### src/rtl/load_sched_pkg.sv
// load_sched shared types: FSM state and requester index.
// Imported by the scheduler top and its testbench.
package load_sched_pkg;
  typedef enum logic [1:0] {
    IDLE,
    ISSUE,
    WAIT,
    DONE
  } state_t;

  localparam int DEF_NUM_REQ = 2;
  localparam int DEF_IDX_W = $clog2(DEF_NUM_REQ);

  typedef logic [DEF_IDX_W-1:0] req_idx_t;
endpackage

### src/rtl/load_sched_if.sv
// Requester and loader bus of load_sched.
// master = requesters + loader, slave = scheduler.
interface load_sched_if #(
  parameter int NUM_REQ    = 2,
  parameter int ADDR_WIDTH = 24,
  parameter int LEN_WIDTH  = 10
);
  logic [NUM_REQ-1:0]            req_valid;
  logic [NUM_REQ-1:0]            req_ready;
  logic [NUM_REQ*ADDR_WIDTH-1:0] req_addr;
  logic [NUM_REQ*LEN_WIDTH-1:0]  req_len;
  logic [NUM_REQ-1:0]            resp_tile;
  logic [NUM_REQ-1:0]            resp_done;
  logic                          ld_valid_in;
  logic [ADDR_WIDTH-1:0]         ld_addr;
  logic [LEN_WIDTH-1:0]          ld_length;
  logic                          ld_tile_out;
  logic                          ld_valid_out;

  modport master (
    output req_valid, req_addr, req_len,
    output ld_tile_out, ld_valid_out,
    input  req_ready, resp_tile, resp_done,
    input  ld_valid_in, ld_addr, ld_length
  );

  modport slave (
    input  req_valid, req_addr, req_len,
    input  ld_tile_out, ld_valid_out,
    output req_ready, resp_tile, resp_done,
    output ld_valid_in, ld_addr, ld_length
  );
endinterface

### src/rtl/load_sched_arb.sv
// Combinational round-robin picker: first request
// at or after the pointer, as one-hot and index.
module rr_arbiter #(
  parameter int N  = 2,
  parameter int IW = $clog2(N)
) (
  input  logic [N-1:0]  i_req,
  input  logic [IW-1:0] i_ptr,
  output logic [N-1:0]  o_grant,
  output logic [IW-1:0] o_idx,
  output logic          o_any
);
  logic [IW:0] w_j;

  always_comb begin
    o_grant = '0;
    o_idx   = '0;
    o_any   = 1'b0;
    w_j     = '0;
    for (int i = 0; i < N; i++) begin
      w_j = {1'b0, i_ptr} + (IW+1)'(i);
      if (w_j >= (IW+1)'(N)) begin
        w_j = w_j - (IW+1)'(N);
      end
      if (!o_any && i_req[w_j[IW-1:0]]) begin
        o_any = 1'b1;
        o_idx = w_j[IW-1:0];
        o_grant[w_j[IW-1:0]] = 1'b1;
      end
    end
  end
endmodule

### src/rtl/load_sched.sv
// Round-robin scheduler of N load requesters onto one
// tile loader, with tile-count protocol checking.
module load_sched
  import load_sched_pkg::*;
#(
  parameter int NUM_REQ    = 2,
  parameter int ADDR_WIDTH = 24,
  parameter int LEN_WIDTH  = 10,
  parameter int TILE_WIDTH = 256,
  localparam int IW        = $clog2(NUM_REQ)
) (
  input  logic          clk,
  input  logic          rst_n,
  load_sched_if.slave   bus,
  output logic          o_busy,
  output logic [IW-1:0] o_owner,
  output logic          o_proto_err
);
  localparam int LW1 = LEN_WIDTH + 1;

  state_t                r_state;
  logic [IW-1:0]         r_ptr;
  logic [IW-1:0]         r_owner;
  logic [ADDR_WIDTH-1:0] r_addr;
  logic [LEN_WIDTH-1:0]  r_len;
  logic [LEN_WIDTH-1:0]  r_tile_cnt;
  logic [LW1-1:0]        r_exp;
  logic                  r_ld_valid;
  logic                  r_err;
  logic [NUM_REQ-1:0]    r_tile;
  logic [NUM_REQ-1:0]    r_done;

  logic [NUM_REQ-1:0]    w_grant;
  logic [IW-1:0]         w_idx;
  logic                  w_any;
  logic                  w_idle;
  logic [ADDR_WIDTH-1:0] w_sel_addr;
  logic [LEN_WIDTH-1:0]  w_sel_len;
  logic [31:0]           w_sum;
  logic [LW1-1:0]        w_exp;
  logic [LW1-1:0]        w_cnt_tot;
  logic                  w_stray;

  rr_arbiter #(
    .N  (NUM_REQ),
    .IW (IW)
  ) u_arb (
    .i_req   (bus.req_valid),
    .i_ptr   (r_ptr),
    .o_grant (w_grant),
    .o_idx   (w_idx),
    .o_any   (w_any)
  );

  always_comb begin
    w_sel_addr = '0;
    w_sel_len  = '0;
    for (int i = 0; i < NUM_REQ; i++) begin
      if (w_idx == IW'(i)) begin
        w_sel_addr = bus.req_addr[i*ADDR_WIDTH +: ADDR_WIDTH];
        w_sel_len  = bus.req_len[i*LEN_WIDTH +: LEN_WIDTH];
      end
    end
  end

  // rst_n gate keeps ready low while reset is held
  assign w_idle    = (r_state == IDLE) && rst_n;
  assign w_sum     = 32'(w_sel_len) + 32'(TILE_WIDTH - 1);
  assign w_exp     = LW1'(w_sum / 32'(TILE_WIDTH));
  assign w_cnt_tot = {1'b0, r_tile_cnt} + LW1'(bus.ld_tile_out);
  assign w_stray   = (r_state != WAIT) &&
                     (bus.ld_tile_out || bus.ld_valid_out);

  assign bus.req_ready   = w_idle ? w_grant : '0;
  assign bus.resp_tile   = r_tile;
  assign bus.resp_done   = r_done;
  assign bus.ld_valid_in = r_ld_valid;
  assign bus.ld_addr     = r_addr;
  assign bus.ld_length   = r_len;
  assign o_busy          = (r_state != IDLE);
  assign o_owner         = r_owner;
  assign o_proto_err     = r_err;

  always_ff @(posedge clk or negedge rst_n) begin
    if (!rst_n) begin
      r_state    <= IDLE;
      r_ptr      <= '0;
      r_owner    <= '0;
      r_addr     <= '0;
      r_len      <= '0;
      r_tile_cnt <= '0;
      r_exp      <= '0;
      r_ld_valid <= 1'b0;
      r_err      <= 1'b0;
      r_tile     <= '0;
      r_done     <= '0;
    end else begin
      r_tile     <= '0;
      r_done     <= '0;
      r_ld_valid <= 1'b0;
      if (w_stray) begin
        r_err <= 1'b1;
      end
      unique case (r_state)
        IDLE: begin
          if (w_any) begin
            r_addr  <= w_sel_addr;
            r_len   <= w_sel_len;
            r_exp   <= w_exp;
            r_owner <= w_idx;
            r_ptr   <= (int'(w_idx) == NUM_REQ - 1) ?
                       '0 : w_idx + 1'b1;
            if (w_sel_len == '0) begin
              r_state <= DONE;
            end else begin
              r_state    <= ISSUE;
              r_ld_valid <= 1'b1;
            end
          end
        end
        ISSUE: r_state <= WAIT;
        WAIT: begin
          if (bus.ld_tile_out) begin
            r_tile[r_owner] <= 1'b1;
            if (~&r_tile_cnt) begin
              r_tile_cnt <= r_tile_cnt + 1'b1;
            end
          end
          if (bus.ld_valid_out) begin
            if (w_cnt_tot != r_exp) begin
              r_err <= 1'b1;
            end
            r_state <= DONE;
          end
        end
        DONE: begin
          r_done[r_owner] <= 1'b1;
          r_tile_cnt      <= '0;
          r_state         <= IDLE;
        end
        default: r_state <= IDLE;
      endcase
    end
  end
endmodule

### src/flat_wrapper.sv
// flat-port wrapper written by rule: the top's interface ports become plain ports
module load_sched_flat import load_sched_pkg::*;
#(
  parameter int NUM_REQ    = 2,
  parameter int ADDR_WIDTH = 24,
  parameter int LEN_WIDTH  = 10,
  parameter int TILE_WIDTH = 256,
  localparam int IW        = $clog2(NUM_REQ)
)
  (clk, rst_n, o_busy, o_owner, o_proto_err, bus_req_valid, bus_req_addr, bus_req_len, bus_ld_tile_out, bus_ld_valid_out, bus_req_ready, bus_resp_tile, bus_resp_done, bus_ld_valid_in, bus_ld_addr, bus_ld_length);
  load_sched_if #(.NUM_REQ(NUM_REQ), .ADDR_WIDTH(ADDR_WIDTH), .LEN_WIDTH(LEN_WIDTH)) bus_i ();
  input  logic clk;
  input  logic rst_n;
  output logic o_busy;
  output logic [IW-1:0] o_owner;
  output logic o_proto_err;
  input wire logic [$bits(bus_i.req_valid)-1:0] bus_req_valid;
  input wire logic [$bits(bus_i.req_addr)-1:0] bus_req_addr;
  input wire logic [$bits(bus_i.req_len)-1:0] bus_req_len;
  input wire logic [$bits(bus_i.ld_tile_out)-1:0] bus_ld_tile_out;
  input wire logic [$bits(bus_i.ld_valid_out)-1:0] bus_ld_valid_out;
  output wire logic [$bits(bus_i.req_ready)-1:0] bus_req_ready;
  output wire logic [$bits(bus_i.resp_tile)-1:0] bus_resp_tile;
  output wire logic [$bits(bus_i.resp_done)-1:0] bus_resp_done;
  output wire logic [$bits(bus_i.ld_valid_in)-1:0] bus_ld_valid_in;
  output wire logic [$bits(bus_i.ld_addr)-1:0] bus_ld_addr;
  output wire logic [$bits(bus_i.ld_length)-1:0] bus_ld_length;
  assign bus_i.req_valid = bus_req_valid;
  assign bus_i.req_addr = bus_req_addr;
  assign bus_i.req_len = bus_req_len;
  assign bus_i.ld_tile_out = bus_ld_tile_out;
  assign bus_i.ld_valid_out = bus_ld_valid_out;
  assign bus_req_ready = bus_i.req_ready;
  assign bus_resp_tile = bus_i.resp_tile;
  assign bus_resp_done = bus_i.resp_done;
  assign bus_ld_valid_in = bus_i.ld_valid_in;
  assign bus_ld_addr = bus_i.ld_addr;
  assign bus_ld_length = bus_i.ld_length;
  load_sched #(.NUM_REQ(NUM_REQ), .ADDR_WIDTH(ADDR_WIDTH), .LEN_WIDTH(LEN_WIDTH), .TILE_WIDTH(TILE_WIDTH)) u_core (.clk(clk), .rst_n(rst_n), .bus(bus_i), .o_busy(o_busy), .o_owner(o_owner), .o_proto_err(o_proto_err));
endmodule
### config.mk
export PLATFORM = asap7
export DESIGN_NAME = load_sched_flat
export DESIGN_NICKNAME = d
export VERILOG_FILES = /design/src/rtl/load_sched_pkg.sv /design/src/rtl/load_sched_if.sv /design/src/rtl/load_sched_arb.sv /design/src/rtl/load_sched.sv /design/src/flat_wrapper.sv
export SDC_FILE = /design/constraint.sdc
export NUM_CORES = 1
export LEC_CHECK = 0
export ABC_AREA = 1
export BUFFER_PORTS_ARGS = -buffer_cell BUFx2_ASAP7_75t_R
export CAP_MARGIN = 20
export CORE_ASPECT_RATIO = 0.8
export CORE_MARGIN = 2
export CORE_UTILIZATION = 44
export CORNER = BC
export DETAILED_ROUTE_END_ITERATION = 6
export HOLD_SLACK_MARGIN = 3.0
export PLACE_DENSITY = 0.72
export SLEW_MARGIN = 20
export SYNTH_ARGS = -nofsm -noshare
export SYNTH_HDL_FRONTEND = slang
export SYNTH_SLANG_ARGS = --single-unit
### constraint.sdc
# times in ps, capacitances in fF
create_clock -name clk -period 250 [get_ports clk]
set_input_delay 25 -clock clk [delete_from_list [all_inputs] [get_ports clk]]
set_output_delay 25 -clock clk [all_outputs]
set_load 10 [all_outputs]
==> results of run 1 <==
[power by group through the flow]
| stage | Clock, mW | Combinational (mW) | Sequential [mW] |
|---|---|---|---|
| 5_1_grt | 0.280 | 1.42 | 0.642 |
| 3_5_place_dp | 0 | 1.26 | 0.639 |
| 6_report | 0.267 | 1.37 | 0.632 |
| 3_3_place_gp | 0 | 1.25 | 0.637 |
| 4_1_cts | 0.269 | 1.37 | 0.633 |
| 2_1_floorplan | 0 | 1.03 | 0.621 |
[layout by cell type (no fill, tap or decap), drive strengths merged]
master / count
NOR2: 61
NOR3: 1
AND2: 16
AOI211: 1
AO221: 24
BUF: 189
AOI21: 11
NAND2: 38
XNOR2: 1
OA21: 8
AO21: 17
INV: 65
OAI21: 14
AND3: 12
NAND3: 8
TIEHI: 57
XOR2: 6
OR2: 2
DFFASRHQN: 57
[state kept, by name, summed over array words and instances (netlist names)]
name,flops
u_core.bus.ld_addr,24
u_core.bus.ld_length,10
u_core.r_tile_cnt,10
u_core.r_exp,3
u_core.bus.resp_done,2
u_core.bus.resp_tile,2
u_core.r_state,2
u_core.bus.ld_valid_in,1
u_core.o_owner,1
u_core.o_proto_err,1
u_core.r_ptr,1
[worst paths after layout]
| kind | start | end | slack, ps | cells after the start |
|---|---|---|---|---|
| worst max-delay path | u_core.r_ptr$_DFFE_PN0P_ | bus_req_ready[1] | 22 | 5 |
| worst min-delay path | bus_req_len[4] | u_core.bus.ld_length[4]$_DFFE_PN0P_ | 5 | 4 |
| worst max register to register | u_core.r_state[0]$_DFFE_PN0P_ | u_core.bus.ld_addr[23]$_DFFE_PN0P_ | 28 | 7 |
| worst min register to register | u_core.o_owner$_DFFE_PN0P_ | u_core.bus.resp_tile[0]$_DFF_PN0_ | 44 | 1 |
| max in group asynchronous | rst_n | u_core.bus.ld_addr[14]$_DFFE_PN0P_ | 183 | 4 |
| min in group asynchronous | rst_n | u_core.bus.ld_length[4]$_DFFE_PN0P_ | 12 | 4 |
[cell families after synthesis]
logic type,synth area share (%)
buf+inv,8.03
compound gates,18.2
simple gates,27.2
xor+xnor,2.30
flops,44.2
other cells,0.0895
[stage by stage]
| stage | total power [mW] | setup slack (ps) |
|---|---|---|
| after global routing | 2.34 | 15.6 |
| after detailed placement | 1.90 | 27.4 |
| after CTS | 2.27 | 22.6 |
| final | 2.27 | 22.1 |
| after floorplan | 1.65 | 39.6 |
| after global placement | 1.89 | 31.6 |
[layer usage]
| metal | GRT usage [%] | routed length [um] |
|---|---|---|
| M2 | 14.8 | 443 |
| M3 | 14.2 | 586 |
| M4 | 3.56 | 141 |
| M5 | 3.65 | 91 |
| M6 | 0 | 0 |
| M7 | 0 | 0 |
[layout make-up]
type	count	area (um^2)	area share (%)
tie	57	2.49	3.73
sequential	57	21.6	32.3
tap	68	1.98	2.97
clock inverter	4	0.321	0.480
multi-input combinational	220	23.3	34.9
clock buffer	12	1.30	1.94
inverter	61	2.78	4.17
timing repair buffer	177	13.0	19.4
[worst max-delay path, cell delays in order, from the launching register on]
cell	delay, ps
DFFASRHQNx1	56
NAND2x2	17
NAND2x2	19
INVx1	14
AND3x1	21
BUFx2	27
[repair_timing]
item	4_1_cts	5_1_grt
gates resized for setup	0	0
hold buffers	53	2
setup buffers	1	0
endpoints found under the hold margin	30	2
setup endpoints to repair	1	0
==> flow_metrics.tcl, run 1 <==
set metrics [dict create \
    dieWidth_um 15.8 \
    p_seq_share_pct 27.9 \
    crit_path_start_kind "flip-flop" \
    ys.flop_type "DFFASRHQNx1" \
    cts_sinks 57 \
    synth_cells 351 \
    maxCapViolations 0 \
    period_needed_ps 228 \
    overflow 0 \
    fmax_mhz 4390 \
    ir_drop_mv 7.08 \
    setup_tns_ps 0 \
    synthTopCellsByArea "DFFASRHQNx1 (44%), NOR2x1 (10%), AO221x1 (7.2%)" \
    die_h_um 13.4 \
    p_leak_nw 31.6 \
    n_fill_cell 594 \
    synth_top_area_cell "DFFASRHQNx1" \
    diodes 0 \
    ys_types 28 \
    nets 657 \
    die_area_um2 212 \
    final_cells 656 \
    cts_htree_levels 3 \
    timing.hold.ws_ps 4.75 \
    synth_area_um2 48.9 \
    crit_path_end_kind "output pin" \
    worstSkewPairLatency_ps 46 \
    drive_gt1_share_pct 40.5 \
    drc 0 \
    hold_class "input port to flip-flop" \
    grtUsageTotal_pct 7.34 \
    fin_crit_sh_pct 91.2 \
    hold_viol 0 \
    worstMarginPinSlew_ps 121 \
    syn_avg_cell_area_um2 0.139 \
    synthArstFlopShare_pct 100 \
    run_status "finished, final reports clean" \
    ys_seq_area_share_pct 44.2 \
    drt-total-wl_mm 1.26 \
    fin_area_um2 66.8 \
    start_util_pct 45.4 \
    finClkSkew_ps 2.55 \
    rsz0062_at_grt "false" \
    combPwrFrac_pct 60.4 \
    drv_slew 0 \
    worstPathRequired_ps 225 \
    placed_cell_area_um2 61.1 \
    max-slew-margin-rel_pct 62.2 \
    setup_viol 0 \
    cts_buffer_depth 2 \
    gp_congestion 0.578 \
    critical_path_arrival_ps 203 \
    viasPerCell 6.08 \
    grt_max_degree 54 \
    syn_to_final_growth_pct 36.7 \
    grt_first_pass_wirelength_mm 1.97 \
    cts_buffers 9 \
    route.vias.total 3989 \
    worstPathMaxFanout 10 \
    dr.pass1.iters 4 \
    rows 34 \
    internal_power_mw 1.16 \
    yosys_warnings 1 \
    synth_common_cells "INVx1 (58), NOR2x1 (58), DFFASRHQNx1 (57)" \
    dp_cells 584 \
    routedWlPerCell_um 1.92 \
    clk_pin_slew_ps 17 \
    drtIter0Drc 122 \
    dp_hpwl_um 964 \
    utilization_pct 62.1 \
    drtAntennaViolNets 0 \
    pwr-share-clk_pct 11.8 \
    cts_tree "done" \
    synth-seq-cells 57 \
    synth_top_area_share_pct 44.2 \
    powerDensity_nw_per_um2 34000 \
    switching_share_pct 48.8 \
    path_class "flip-flop to output pin" \
    core_area_um2 108 \
    cts_root_buf "BUFx4" \
    boundaryPins 118 \
    grt_pass1_vias 3841 \
    switching_power_mw 1.11 \
    port-buffer-count 117 \
]
No activity file was read; power rests on OpenSTA's default activity.
==> run 2, diff against run 1 <==
MAX_ROUTING_LAYER = M5   (was not set)
RECOVER_POWER = 100   (was not set)
==> run 2 against run 1 <==
First-iteration DRC count shrank 37%. Clock-buffer cell count fell by 3. Combinational power about the same. Sequential power about the same. Wire length down 0.32%. Non-clock buffer count is 15 higher. Critical path type is now flip-flop to flip-flop. Critical endpoint is now u_core.bus.ld_valid_in$_DFF_PN0_.
==> flow_metrics.tcl, run 2 (synthesis gave the netlist of run 1 again) <==
set metrics [dict create \
    run_status "finished, final reports clean" \
    largest_register_ffs 24 \
    worstSetupStartpoint "u_core.r_ptr$_DFFE_PN0P_" \
    hold_class "input port to flip-flop" \
    path_common_cell "NAND2x1" \
    drv_slew 0 \
    final_cell_mix "BUFx2 (191), INVx1 (59), NOR2x1 (59)" \
    boundaryPins 118 \
    path_class "flip-flop to flip-flop" \
    rows 34 \
    grtUsageTotal_pct 9.45 \
    grt_first_pass_wirelength_mm 1.97 \
    drt-total-wl_mm 1.26 \
    worst_r2r_endpoint "u_core.bus.ld_valid_in$_DFF_PN0_" \
    setup_tns_ps 0 \
    dp_hpwl_um 961 \
    rsz0062_at_grt "false" \
    gp_congestion 0.635 \
    worstSkewPairLatency_ps 47 \
    drtIter0Drc 77 \
    path_cells "NAND2x2 -> BUFx2 -> NAND3x1 -> NAND2x1 -> NOR2x2 -> NAND2x1 -> INVx4 -> NAND2x1 -> OR2x2 -> AND2x4" \
    die_h_um 13.4 \
    cts_tree "done" \
    routedWlPerCell_um 1.87 \
    maxCapViolations 0 \
    grt_max_degree 54 \
    crit_path_start_kind "flip-flop" \
    setup_viol 0 \
    max-slew-margin-rel_pct 46.9 \
    worstMarginPinSlew_ps 170 \
    drtAntennaViolNets 0 \
    critical_path_arrival_ps 264 \
    mostFrequentLayoutCell "BUFx2" \
    syn_to_final_growth_pct 38.6 \
    fmax_mhz 4360 \
    drc 0 \
    core_area_um2 108 \
    nets 672 \
    p_leak_nw 31.8 \
    crit_slowest_cell "DFFASRHQNx1" \
    utilization_pct 63.0 \
    hp-start "bus_req_len[4]" \
    dieWidth_um 15.8 \
    clk_pin_slew_ps 18 \
    overflow 0 \
    drive_gt1_share_pct 41.0 \
    grt_pass1_vias 3904 \
    cts_buffers 9 \
    cts_root_buf "BUFx4" \
    n_fill_cell 576 \
    period_needed_ps 230 \
    cts_sinks 57 \
    r2r_cells 10 \
    cts_htree_levels 3 \
    port-buffer-count 117 \
    cts_resized 0 \
    die_area_um2 212 \
    diodes 0 \
    whs_endpoint "u_core.bus.ld_length[4]$_DFFE_PN0P_" \
    worstPathRequired_ps 284 \
    worstPathMaxFanout 8 \
    viasPerCell 6.00 \
    r2r_slack_ps 20 \
    start_util_pct 45.4 \
    ir_drop_mv 7.63 \
    hold_viol 0 \
    dr.pass1.iters 4 \
    fin_crit_sh_pct 91.8 \
    cts_buffer_depth 2 \
    powerDensity_nw_per_um2 33300 \
    r2r-start "u_core.r_ptr$_DFFE_PN0P_" \
    critPathMaxStageDelay_ps 57 \
    finClkSkew_ps 3.73 \
    crit_path_end_kind "flip-flop" \
    holdPathStages 4 \
    route.vias.total 4025 \
]
-- run 2: cell types whose count changed in the layout (fill, tap and decap cells not counted), sizes merged --
cell     change
BUF         +12
CKINVDC      +1
INV          +2
-- run 2: what timing repair did --
action	CTS	global route
setup endpoints to repair	1	0
hold endpoints to repair	31	4
setup buffers	1	0
hold buffers	66	4
-- run 2: where the power goes --
group	internal, mW	leakage [nW]	total, mW	switching, mW
Clock	0.105	1.17	0.259	0.153
Sequential	0.515	6.39	0.632	0.117
Combinational	0.515	24.3	1.37	0.852
Total	1.13	31.8	2.26	1.12
-- run 2: worst max-delay path by stage --
| stage | to | depth (start not counted) |
|---|---|---|
| after floorplan | u_core.bus.ld_valid_in$_DFF_PN0_ | 10 |
| after global placement | u_core.r_state[1]$_DFFE_PN0P_ | 10 |
| after detailed placement | u_core.r_state[1]$_DFFE_PN0P_ | 10 |
| after CTS | bus_req_ready[1] | 5 |
| after global routing | u_core.bus.ld_valid_in$_DFF_PN0_ | 10 |
| final | u_core.bus.ld_valid_in$_DFF_PN0_ | 10 |
-- run 2: through the flow --
step | cell area (um^2) | power (mW) | hold slack (ps) | instances | setup slack [ps]
final | 67.7 | 2.26 | 3.51 | 671 | 20.4
after global routing | 67.7 | 2.33 | 3.03 | 671 | 13.4
after CTS | 67.8 | 2.27 | 3.97 | 667 | 22.1
after detailed placement | 61.1 | 1.90 | 30.8 | 584 | 26.9
after global placement | 61.1 | 1.89 | 30.7 | 584 | 31.5
after floorplan | 51.3 | 1.65 | 8.10 | 407 | 39.6
-- run 2: critical path: cells and delay by family (launching register included) --
family | cells | cell delay (ps)
buf+inv | 2 | 38
flops | 1 | 57
simple gates | 8 | 118
-- run 2: metal layers --
metal  global-route usage (%)  routed length, um  vias to the layer above
M7                          -                  0                        -
M6                          -                  0                        0
M2                       14.6                440                     2097
M3                       13.9                573                      284
M5                       3.88                 96                        0
M4                       3.32                147                       80
M1                          -                  -                     1564
-- run 2: area by class of cell --
class,instances,area [um^2],area share [%]
sequential,57,21.6,31.9
inverter,61,2.77,4.09
tap,68,1.98,2.93
multi-input combinational,220,23.1,34.1
clock buffer,9,0.919,1.36
tie,57,2.49,3.68
clock inverter,7,0.846,1.25
timing repair buffer,192,14.0,20.7
